**src/rtl/cpu_exc_pkg.sv**
```systemverilog
// Shared exception definitions: ExcCodes, handler entry address, sequencer states.
// Also provides the victim-PC to EPC conversion used at exception entry.
package cpu_exc_pkg;

    localparam logic [4:0] EXC_INT  = 5'd0;
    localparam logic [4:0] EXC_ADEL = 5'd4;
    localparam logic [4:0] EXC_ADES = 5'd5;
    localparam logic [4:0] EXC_RI   = 5'd10;
    localparam logic [4:0] EXC_OV   = 5'd12;

    localparam logic [31:0] DEF_HANDLER_PC = 32'h0000_4180;
    localparam int          DEF_NSTAGE     = 4;

    typedef enum logic [1:0] {
        ST_RUN      = 2'd0,
        ST_COMMIT   = 2'd1,
        ST_ERET     = 2'd2,
        ST_REDIRECT = 2'd3
    } seq_state_t;

    // A delay-slot victim restarts at its branch, one word earlier.
    function automatic logic [31:0] epc_of(input logic [31:0] pc, input logic bd);
        logic [31:0] aligned;
        aligned = {pc[31:2], 2'b00};
        return bd ? (aligned - 32'd4) : aligned;
    endfunction

endpackage

```
**src/rtl/exc_victim_sel.sv**
```systemverilog
// Picks the oldest occupied stage (index 0 = M is oldest) as interrupt victim.
// Purely combinational; found=0 when every stage holds a bubble (PC 0).
module exc_victim_sel
    import cpu_exc_pkg::*;
#(
    parameter int N = DEF_NSTAGE
) (
    input  logic [N-1:0][31:0] stage_pc,
    input  logic [N-1:0]       stage_bd,
    output logic [31:0]        victim_pc,
    output logic               victim_bd,
    output logic               found
);

    // Scan youngest to oldest so the oldest occupied stage is the last write.
    always_comb begin
        victim_pc = '0;
        victim_bd = 1'b0;
        found     = 1'b0;
        for (int i = N - 1; i >= 0; i--) begin
            if (stage_pc[i] != '0) begin
                victim_pc = stage_pc[i];
                victim_bd = stage_bd[i];
                found     = 1'b1;
            end
        end
    end

endmodule

```
**src/rtl/exc_sequencer.sv**
```systemverilog
// Exception/interrupt/ERET sequencer: commits to CP0, flushes, redirects fetch.
// Latency: 2 cycles trigger->redirect; mem_busy holds triggers off in RUN.
// Optional EXC_SEQ_STATS_EN adds saturating exc_count/int_count outputs.
module exc_sequencer
    import cpu_exc_pkg::*;
#(
    parameter logic [31:0] HANDLER_PC = DEF_HANDLER_PC,
    parameter int          NSTAGE     = DEF_NSTAGE
) (
    input  logic        clk,
    input  logic        reset,
    input  logic [4:0]  exc_m,
    input  logic [31:0] pc_f,
    input  logic [31:0] pc_d,
    input  logic [31:0] pc_e,
    input  logic [31:0] pc_m,
    input  logic        bd_d,
    input  logic        bd_e,
    input  logic        bd_m,
    input  logic        eret_m,
    input  logic        int_pending,
    input  logic        exl,
    input  logic [31:0] epc,
    input  logic        mem_busy,
    output logic        cp0_req,
    output logic [4:0]  cp0_exccode,
    output logic [31:0] cp0_epc,
    output logic        cp0_bd,
    output logic        cp0_eret,
    output logic        flush,
    output logic        redirect_valid,
    output logic [31:0] redirect_pc,
`ifdef EXC_SEQ_STATS_EN
    output logic [15:0] exc_count,
    output logic [15:0] int_count,
`endif
    output logic        busy
);

    seq_state_t state;

    logic [NSTAGE-1:0][31:0] stage_pc;
    logic [NSTAGE-1:0]       stage_bd;
    logic [31:0]             victim_pc;
    logic                    victim_bd;
    logic                    victim_found;

    // F has no delay-slot flag: an instruction there is never known to be in one.
    assign stage_pc = {pc_f, pc_d, pc_e, pc_m};
    assign stage_bd = {1'b0, bd_d, bd_e, bd_m};

    exc_victim_sel #(.N(NSTAGE)) u_victim_sel (
        .stage_pc  (stage_pc),
        .stage_bd  (stage_bd),
        .victim_pc (victim_pc),
        .victim_bd (victim_bd),
        .found     (victim_found)
    );

    logic take_exc, take_int, take_eret;

    assign take_exc  = !mem_busy && !exl && (exc_m != EXC_INT);
    assign take_int  = !mem_busy && !exl && int_pending && victim_found;
    assign take_eret = !mem_busy && eret_m;

    always_ff @(posedge clk) begin
        if (reset) begin
            state          <= ST_RUN;
            cp0_req        <= 1'b0;
            cp0_exccode    <= '0;
            cp0_epc        <= '0;
            cp0_bd         <= 1'b0;
            cp0_eret       <= 1'b0;
            flush          <= 1'b0;
            redirect_valid <= 1'b0;
            redirect_pc    <= '0;
        end else begin
            cp0_req        <= 1'b0;
            cp0_eret       <= 1'b0;
            flush          <= 1'b0;
            redirect_valid <= 1'b0;
            case (state)
                ST_RUN: begin
                    if (take_exc) begin
                        state       <= ST_COMMIT;
                        cp0_req     <= 1'b1;
                        flush       <= 1'b1;
                        cp0_exccode <= exc_m;
                        cp0_epc     <= epc_of(pc_m, bd_m);
                        cp0_bd      <= bd_m;
                    end else if (take_int) begin
                        state       <= ST_COMMIT;
                        cp0_req     <= 1'b1;
                        flush       <= 1'b1;
                        cp0_exccode <= EXC_INT;
                        cp0_epc     <= epc_of(victim_pc, victim_bd);
                        cp0_bd      <= victim_bd;
                    end else if (take_eret) begin
                        state    <= ST_ERET;
                        cp0_eret <= 1'b1;
                        flush    <= 1'b1;
                    end
                end
                ST_COMMIT: begin
                    state          <= ST_REDIRECT;
                    redirect_valid <= 1'b1;
                    flush          <= 1'b1;
                    redirect_pc    <= HANDLER_PC;
                end
                ST_ERET: begin
                    // EPC is read while CP0 clears EXL, so the return target is current.
                    state          <= ST_REDIRECT;
                    redirect_valid <= 1'b1;
                    flush          <= 1'b1;
                    redirect_pc    <= epc;
                end
                ST_REDIRECT: state <= ST_RUN;
                default:     state <= ST_RUN;
            endcase
        end
    end

    assign busy = (state != ST_RUN);

`ifdef EXC_SEQ_STATS_EN
    always_ff @(posedge clk) begin
        if (reset) begin
            exc_count <= '0;
            int_count <= '0;
        end else if (state == ST_COMMIT) begin
            if (cp0_exccode != EXC_INT) begin
                if (exc_count != 16'hFFFF) exc_count <= exc_count + 16'd1;
            end else begin
                if (int_count != 16'hFFFF) int_count <= int_count + 16'd1;
            end
        end
    end
`endif

endmodule

```
**config.mk**
```make
export PLATFORM = asap7
export DESIGN_NAME = exc_sequencer
export DESIGN_NICKNAME = d
export VERILOG_FILES = /design/src/rtl/cpu_exc_pkg.sv /design/src/rtl/exc_victim_sel.sv /design/src/rtl/exc_sequencer.sv
export SDC_FILE = /design/constraint.sdc
export NUM_CORES = 1
export LEC_CHECK = 0
export BUFFER_PORTS_ARGS = -buffer_cell BUFx3_ASAP7_75t_R
export CORE_MARGIN = 1
export CORE_UTILIZATION = 25
export CORNER = BC
export DETAILED_ROUTE_END_ITERATION = 10
export MAX_ROUTING_LAYER = M5
export RECOVER_POWER = 25
export SLEW_MARGIN = 20
export SYNTH_ARGS = -nofsm -noshare
export SYNTH_HDL_FRONTEND = slang
export SYNTH_SLANG_ARGS = --single-unit
export TNS_END_PERCENT = 10
```
**constraint.sdc**
```tcl
# times in ps, capacitances in fF
create_clock -name clk -period 630 [get_ports clk]
set_input_delay 126 -clock clk [delete_from_list [all_inputs] [get_ports clk]]
set_output_delay 126 -clock clk [all_outputs]
set_load 1 [all_outputs]
```
==> results of run 1 <==
==> power breakdown <==
part	switching (mW)	internal, mW
logic	0.102	0.114
registers	0.0128	0.204
clock network	0.0702	0.0838
==> synth_stat cells (4+ instances only) <==
| library cell | n |
|---|---|
| OA22x2 | 6 |
| NOR3x1 | 6 |
| AO21x1 | 68 |
| DFFHQNx1 | 74 |
| INVx1 | 94 |
| AO31x2 | 12 |
| NAND2x1 | 40 |
| AO22x1 | 4 |
| AND3x1 | 23 |
| NOR2x1 | 36 |
| BUFx3 | 6 |
| BUFx6f | 7 |
| AND2x2 | 55 |
| OR2x2 | 40 |
| XOR2x2 | 7 |
| OR5x1 | 18 |
| OA21x2 | 25 |
| AOI21x1 | 22 |
| XNOR2x2 | 25 |
| OA211x2 | 21 |
| AO221x1 | 9 |
| XNOR2x1 | 4 |
| OAI21x1 | 19 |
| OR3x1 | 52 |
| AOI211x1 | 6 |
| OR4x1 | 51 |
| OA31x2 | 14 |
| AND4x1 | 40 |
| BUFx2 | 41 |
==> worst max-delay path by stage <==
stage                     startpoint     endpoint  slack, ps  cells after the start
after global placement      pc_e[21]  cp0_epc[30]        128                     12
after detailed placement    pc_e[21]  cp0_epc[30]        126                     12
after CTS                   pc_e[21]  cp0_epc[30]        179                     12
final                       pc_e[19]  cp0_epc[30]        174                     12
after floorplan             pc_e[21]  cp0_epc[30]        208                     11
after global routing        pc_e[19]  cp0_epc[30]        168                     12
==> flip-flops by register name (all words and copies together), names as in the netlist <==
signal          cells
redirect_pc        32
cp0_epc            30
cp0_exccode         5
state               2
cp0_bd              1
cp0_eret            1
cp0_req             1
flush               1
redirect_valid      1
==> cells in the final DEF (no fill, tap or decap), types with 6 or more instances in the layout <==
cell / netlist / layout
DFFHQNx1: 74 / 74
OAI21x1: 19 / 19
AO31x2: 12 / 12
OA211x2: 21 / 21
AND4x1: 40 / 40
OA22x2: 6 / 6
OR5x1: 18 / 18
OR4x1: 51 / 51
NOR3x1: 6 / 6
XOR2x2: 7 / 7
BUFx4: 0 / 9
OR3x1: 52 / 52
NAND2x1: 40 / 40
OA21x2: 25 / 25
BUFx3: 6 / 234
AO221x1: 9 / 9
BUFx2: 41 / 19
AND3x1: 23 / 23
AND2x2: 55 / 55
AOI211x1: 6 / 6
OR2x2: 40 / 40
OA31x2: 14 / 14
NOR2x1: 36 / 36
AO21x1: 68 / 68
XNOR2x2: 25 / 25
AOI21x1: 22 / 22
INVx1: 94 / 94
==> through the flow <==
step	instances	area [sq um]
2_1_floorplan	845	97.8
3_3_place_gp	1188	120
3_5_place_dp	1188	120
4_1_cts	1204	122
5_1_grt	1204	122
6_report	1204	122
==> layout make-up <==
type,count,share of cell area (%)
multi-input cells,620,55.4
repair buffers,254,18.1
flip-flops and latches,74,17.7
well taps,144,3.45
inverters,94,3.38
clock buffers,13,1.59
clock inverters,3,0.240
tie cells,2,0.0719
==> metal layers <==
metal | part of all wire [%] | global-route usage (%)
M4 | 11 | 3.21
M3 | 41 | 12.9
M6 | 0 | -
M7 | 0 | -
M5 | 3.6 | 2.16
M2 | 45 | 19.7
==> logic make-up after synthesis <==
family,share of synthesized area (%)
buf+inv,8.96
simple gates,36.0
compound gates,27.0
xor+xnor,5.96
other cells,0.0447
flops,22.1
==> impl_metrics.csv, run 1 <==
group,metric,value,unit
hold_path,hold_path_depth,1,
timing,finalHoldViolCount,0,
clock_tree,cts_made_buffers,9,
hold_path,hold_path_end,"cp0_epc[2]",
die,die_w,21.8,um
power_and_ir_drop,leakagePower,79.2,nW
setup_path,crit_chain,"BUFx3, OR4x1, OR5x1, NOR3x1, BUFx3, AND4x1, OA22x2, OR4x1, OR3x1, OR4x1, OR5x1, NAND3x1",
layout,area_growth,24.4,%
clock_tree,clock_latency,48,ps
logic_synthesis,synth_cell_type_count,41,
timing,rsz0062_at_grt,"false",
setup_path,ff2ff_setup_slack,301,ps
layout,n_antenna_cell,0,
power_and_ir_drop,power.density,4830,mW/mm^2
route,m4_length,346,um
clock_tree,cts_resized,0,
setup_path,critPathSlowestCell,"NOR3x1",
timing,setup_viol,0,
layout,final_net_count,1229,
setup_path,r2r-end,"cp0_epc[4]",
route,wl_per_cell,2.59,um
grt,grt_pass1_vias,7985,
grt,grt_usage,10.0,%
grt,grt_pass1_wl,4610,um
die,initial_core_util,25.5,%
logic_synthesis,async_reset_ff_share,0,%
die,die-area,474,sq um
hold_path,hold_start,"cp0_epc[2]",
logic_synthesis,netlist_instances,844,
setup_path,critPathTopFamily,"simple AND/OR/NAND/NOR gates",
layout,final-seq-area,21.6,sq um
logic_synthesis,avgSynthCellArea,0.116,sq um
power_and_ir_drop,vdd_drop_max,1.26,mV
logic_synthesis,ys_top_cells_by_area,"DFFHQNx1 (22%), AO21x1 (6.1%), OR4x1 (5.3%)",
setup_path,worstSetupPathType,"in2reg",
timing,fin_tns_setup,0,ps
logic_synthesis,syn-cell-area,97.8,sq um
setup_path,reg2reg_from,"state[0]",
clock_tree,htree_num_levels,3,
grt,grt_max_degree,50,
route,drc_errors,0,
grt,grt.overflow.total,0,
clock_tree,cts_num_sinks,74,
layout,postLayoutCoreUtil,31.7,%
setup_path,cp.required,667,ps
clock_tree,hold_buffers,0,
timing,drv_slew,0,
timing,period_share,72.4,%
layout,multi_input_area,67.4,sq um
logic_synthesis,seq_area_frac_synth,22.1,%
power_and_ir_drop,power,0.587,mW
place,dp_hpwl,2560,um
logic_synthesis,ys_ff_latch,74,
route,route.final.wire_length,3120,um
layout,nFillCells,1827,
die,rows,72,
setup_path,arrival,493,ps
hold_path,hold_path_class,"reg2reg",
clock_tree,cts_tree,"done",
setup_path,critPathMaxFanout,26,
timing,tightest_slew,179,ps
logic_synthesis,synthFlopType,"DFFHQNx1",
layout,drive_above_1_share,45.5,%
route,viasPerCell,7.26,
timing,min_period,456,ps
place,routabilityCongestion,0.651,
die,ios,249,
setup_path,critical_path.most_common_cell,"OR4x1",
setup_path,max_stage_delay,51,ps
clock_tree,cts_max_path_buffers,2,
route,dr_wl_m3,1270,um
route,ant_nets,0,
clock_tree,cts.clk_slew.worst_paths,20,ps
die,coreArea,383,sq um
route,initialDrtViolationCount,174,
route,wl_m2,1390,um
die,fp.dieH,21.8,um
timing,layout_setup_ws,174,ps
route,vias,8740,
timing,timing.hold.ws,40.6,ps
logic_synthesis,synth_top_cell_area_share,22.1,%
timing,relSlewSlack,44.1,%
setup_path,crit_path_end_kind,"register",
place,place_ws,126,ps
setup_path,r2r_cells,6,
place,port_buffers,246,
timing,fmax,2190,MHz
setup_path,crit_buf_inv,2,
logic_synthesis,synth_largest_area_cell,"DFFHQNx1",
clock_tree,clockRootBuffer,"BUFx4",
job,drv_cap,0,
status,run_status,"completed",
route,first_pass_iters,4,
setup_path,startpoint_type,"input port",
logic_synthesis,yosys_warnings,1,
timing,fin_skew,3.29,ps
clock_tree,postCtsSetupRepairBufs,0,
Note: power is estimated with default switching activity, not from simulation.
==> run 2: changes to the inputs <==
Clock period 630 ps to 431 ps, I/O delays scaled along.
==> run 2 against run 1 <==
Clock skew shrank 0.47 ps; clock-buffer cell count shrank 2; combinational power is 48% higher; non-clock buffer count up 13; cell count up 1.1%; sequential power grew 44%; core utilization up 0.24 points; critical endpoint is now cp0_epc[19]; largest cell class unchanged.
==> impl_metrics.csv, run 2 (synthesis gave the netlist of run 1 again) <==
group,metric,value,unit
status,run_status,"completed",
die,fp.dieH,21.8,um
timing,min_period,364,ps
layout,n_antenna_cell,0,
clock_tree,clockRootBuffer,"BUFx4",
route,routed.top_layer,"M5",
die,coreArea,383,sq um
grt,grt_pass1_wl,4680,um
power_and_ir_drop,leakagePower,79.9,nW
timing,setup_viol,0,
clock_tree,cts_num_sinks,74,
die,ios,249,
setup_path,crit_chain,"BUFx3, OR4x2, NOR2x1, AND4x1, BUFx3, NAND2x1, OA31x2, OR3x1, OR3x2, OR3x1, OR4x1, NAND3x1",
route,m4_length,406,um
setup_path,worstSetupPathType,"in2reg",
layout,largest_register,"redirect_pc",
setup_path,startpoint_type,"input port",
layout,nFillCells,1859,
route,drc_errors,0,
clock_tree,cts_tree,"done",
setup_path,r2r_cells,8,
route,initialDrtViolationCount,177,
timing,finalHoldViolCount,0,
layout,area_growth,25.3,%
timing,fmax,2750,MHz
layout,final-seq-area,21.6,sq um
job,drv_cap,0,
setup_path,cp.required,470,ps
hold_path,hold_path_depth,1,
place,routabilityCongestion,0.676,
timing,tightest_slew,146,ps
route,route.final.wire_length,3140,um
grt,grt_usage,10.2,%
layout,drive_above_1_share,46.1,%
die,initial_core_util,25.5,%
clock_tree,cts.clk_slew.worst_paths,19,ps
timing,period_share,84.5,%
power_and_ir_drop,power.density,6800,mW/mm^2
place,dp_hpwl,2610,um
setup_path,critPathSlowestCell,"OR3x2",
clock_tree,cts_max_path_buffers,2,
timing,drv_slew,0,
layout,final_net_count,1242,
setup_path,max_stage_delay,41,ps
route,vias,8886,
setup_path,critPathMaxFanout,13,
timing,rsz0062_at_grt,"false",
layout,largest_reg_flops,32,
clock_tree,clock_latency,48,ps
timing,fin_tns_setup,0,ps
grt,grt_pass1_vias,8155,
die,rows,72,
die,die_w,21.8,um
route,wl_m2,1340,um
place,place_area,121,sq um
route,ant_nets,0,
clock_tree,hold_buffers,0,
clock_tree,cts_resized,0,
timing,fin_skew,2.82,ps
route,first_pass_iters,4,
grt,grt.overflow.total,0,
route,dr_wl_m3,1310,um
die,die-area,474,sq um
power_and_ir_drop,power,0.833,mW
route,wl_per_cell,2.58,um
layout,layout_commonest_cell,"BUFx3",
setup_path,arrival,403,ps
timing,relSlewSlack,54.3,%
place,port_buffers,246,
setup_path,reg2reg_from,"state[1]",
layout,final_cell_mix,"BUFx3 (228), INVx1 (94), DFFHQNx1 (74)",
layout,top_regs,"redirect_pc (32), cp0_epc (30), cp0_exccode (5)",
clock_tree,htree_num_levels,3,
route,viasPerCell,7.30,
grt,grt_max_degree,36,
power_and_ir_drop,vdd_drop_max,2.40,mV
clock_tree,cts_made_buffers,9,
hold_path,hold_path_class,"reg2reg",
hold_path,hold_start,"cp0_epc[2]",
clock_tree,postCtsSetupRepairBufs,0,
layout,multi_input_area,67.4,sq um
setup_path,crit_path_end_kind,"register",
layout,finish.instance_area,123,sq um
setup_path,critPathLaunch,"pc_m[18]",
run 2: changes by cell type in the layout (fill, tap and decap cells not counted):
cell	before	now
BUFx6f	1	3
BUFx3	234	228
INVx5	1	2
CKINVDCx6p67	0	1
BUFx4f	1	0
BUFx24	1	0
BUFx2	19	36
run 2: critical path: cells and delay by family:
kind / cells / cell delay (ps)
buffers and inverters: 2 / 38
AOI/OAI and AO/OA: 1 / 25
and+or+nand+nor: 9 / 245
run 2: stage by stage:
step                setup slack [ps]  utilization, %  instances  hold slack [ps]
finish                          66.9            32.0       1217             41.3
floorplan                       49.2               -        845             39.0
CTS                             71.8            32.1       1217             41.1
global placement                19.6            31.6       1201             41.0
global route                    60.4            32.0       1217             42.3
detailed placement              18.1            31.6       1201             41.0
run 2: per-layer routing:
layer  global-route usage (%)  vias to the layer above
M4                       4.18                      113
M2                       18.9                     4687
M5                       1.70                        0
M1                          -                     3458
M7                          -                        -
M3                       13.7                      628
M6                          -                        0
run 2: power breakdown:
part / total [mW] / leakage [nW] / switching [mW] / internal (mW)
sequential: 0.313 / 12.0 / 0.0143 / 0.298
clock: 0.201 / 1.57 / 0.109 / 0.0912
combinational: 0.320 / 66.3 / 0.154 / 0.166
run 2: final timing paths:
kind | slack [ps] | to
max | 67 | cp0_epc[19]
max reg2reg | 170 | cp0_epc[30]
min | 41 | cp0_epc[2]
min reg2reg | 41 | cp0_epc[2]
run 2: final cells by class:
cell class	instances	area share, %
inverters	94	3.36
clock inverters	5	0.607
well taps	144	3.43
flip-flops and latches	74	17.6
clock buffers	11	1.13
repair buffers	267	18.8
multi-input cells	620	55.0
tie cells	2	0.0714
==> run 3: changes to the inputs <==
Clock period 431 ps to 370 ps, I/O delays scaled along.
==> run 3 against run 2 <==
Sequential power is 17% higher; clock power rose by 23%; register-to-register slack got worse by 15 ps; core utilization up 2.5 points; clock skew fell by 0.29 ps; sequential share of layout area is 1.3 points lower; worst hold slack better by 0.12 ps; design area up 7.9%; non-clock buffer count grew 101; combinational power increased by 25%; flip-flop and latch count unchanged; via count rose by 3.3%; critical endpoint unchanged; largest cell class unchanged.
==> impl_metrics.csv, run 3 (synthesis gave the netlist of run 1 again) <==
group,metric,value,unit
timing,fin_skew,2.53,ps
setup_path,critical_path.most_common_cell,"OR3x1",
place,dp_hpwl,2690,um
timing,drv_slew,0,
power_and_ir_drop,pwr-share-comb,39.5,%
clock_tree,clock_latency,47,ps
setup_path,crit_chain,"BUFx3, OR4x2, NOR2x1, AND4x1, BUFx6f, NAND2x1, OA31x2, OR3x1, OR3x2, OR3x1, OR4x1, NAND3x1",
clock_tree,cts_max_path_buffers,2,
power_and_ir_drop,switching_share,31.9,%
route,viasPerCell,6.97,
layout,largest_register,"redirect_pc",
route,wl_m2,1360,um
timing,setup_viol,0,
clock_tree,cts_tree,"done",
timing,tightest_slew,150,ps
clock_tree,htree_num_levels,3,
clock_tree,cts_resized,0,
job,drv_cap,0,
place,place_ws,-7.17,ps
route,vias,9181,
route,wl_per_cell,2.38,um
timing,fmax,3070,MHz
clock_tree,postCtsSetupRepairBufs,0,
route,route.final.wire_length,3140,um
power_and_ir_drop,vdd_drop_max,2.18,mV
layout,largest_reg_flops,32,
timing,relSlewSlack,53.1,%
die,die_w,21.8,um
die,coreArea,383,sq um
route,dr_wl_m3,1330,um
clock_tree,cts_made_buffers,9,
die,die-area,474,sq um
status,run_status,"completed",
route,m4_length,363,um
route,initialDrtViolationCount,250,
layout,n_antenna_cell,0,
layout,area_growth,35.2,%
die,ios,249,
grt,grt_usage,10.1,%
hold_path,hold_path_class,"reg2reg",
place,port_buffers,246,
layout,final_cell_mix,"BUFx3 (325), INVx1 (94), DFFHQNx1 (74)",
timing,finalHoldViolCount,0,
power_and_ir_drop,power,1.01,mW
timing,period_share,87.9,%
grt,grt_max_degree,36,
route,first_pass_iters,4,
hold_path,hold_path_depth,1,
setup_path,worstSetupPathType,"in2reg",
setup_path,cp.required,408,ps
clock_tree,clockRootBuffer,"BUFx4",
route,drc_errors,0,
setup_path,r2r_cells,7,
die,initial_core_util,25.5,%
clock_tree,cts.clk_slew.worst_paths,21,ps
timing,min_period,325,ps
place,routabilityCongestion,0.634,
setup_path,arrival,363,ps
layout,drive_above_1_share,50.8,%
timing,layout_setup_ws,44.6,ps
grt,grt_pass1_vias,8396,
setup_path,critPathMaxFanout,13,
clock_tree,cts_num_sinks,74,
setup_path,crit_path_end_kind,"register",
layout,layout_commonest_cell,"BUFx3",
grt,grt_pass1_wl,4690,um
setup_path,startpoint_type,"input port",
power_and_ir_drop,leakagePower,90.9,nW
setup_path,max_stage_delay,40,ps
power_and_ir_drop,p_sw,0.323,mW
die,rows,72,
power_and_ir_drop,intPower,0.689,mW
layout,top_regs,"redirect_pc (32), cp0_epc (30), cp0_exccode (5)",
timing,rsz0062_at_grt,"false",
power_and_ir_drop,power.density,7650,mW/mm^2
die,fp.dieH,21.8,um
route,ant_nets,0,
grt,grt.overflow.total,0,
setup_path,critPathSlowestCell,"OR3x2",
clock_tree,hold_buffers,0,
power_and_ir_drop,clkPwrFrac,24.4,%
layout,final_net_count,1343,
power_and_ir_drop,seq_power_share,36.0,%
==> run 3: area by class of cell <==
cell class | instances | area (sq um)
clock buffers | 12 | 1.71
clock inverters | 4 | 0.350
fillers | 1912 | 251
inverters | 94 | 4.11
multi-input cells | 620 | 67.4
flip-flops and latches | 74 | 21.6
well taps | 144 | 4.20
tie cells | 2 | 0.0875
repair buffers | 368 | 32.8
==> run 3: final timing paths <==
check,endpoint,start,slack [ps]
hold reg to reg,cp0_epc[3],cp0_epc[3],41
setup reg to reg,cp0_epc[26],state[1],154
hold / removal,cp0_epc[3],cp0_epc[3],41
setup / recovery,cp0_epc[19],pc_m[18],45
==> run 3: per-stage QoR <==
stage / instances / hold slack, ps / setup TNS [ps] / utilization (%) / instance area, sq um
after floorplan: 845 / 39.0 / 0 / - / 97.8
after global placement: 1302 / 40.7 / -68.1 / 34.1 / 131
after detailed placement: 1302 / 40.8 / -91.5 / 34.1 / 131
after CTS: 1318 / 39.0 / 0 / 34.6 / 133
after global routing: 1318 / 39.2 / 0 / 34.5 / 132
final: 1318 / 41.4 / 0 / 34.5 / 132
==> run 3: critical path: cells and delay by family <==
family                 cells  cell delay [ps]
AND/OR/NAND/NOR            9              233
AO/OA/AOI/OAI              1               18
buffers and inverters      2               30
==> run 3: layer usage <==
metal	part of all wire (%)	up-vias	track usage, %
M3	42	581	13.8
M4	12	95	3.41
M2	43	4846	19.3
M1	-	3659	-
M5	2.7	0	1.76
M6	0	0	-
M7	0	-	-
==> run 3: power by group through the flow <==
stage                     sequential, mW  combinational (mW)  clock (mW)
after floorplan                    0.375               0.240           0
after global placement             0.376               0.404           0
after detailed placement           0.377               0.406           0
after CTS                          0.365               0.407       0.252
after global routing               0.366               0.419       0.262
final                              0.365               0.400       0.247
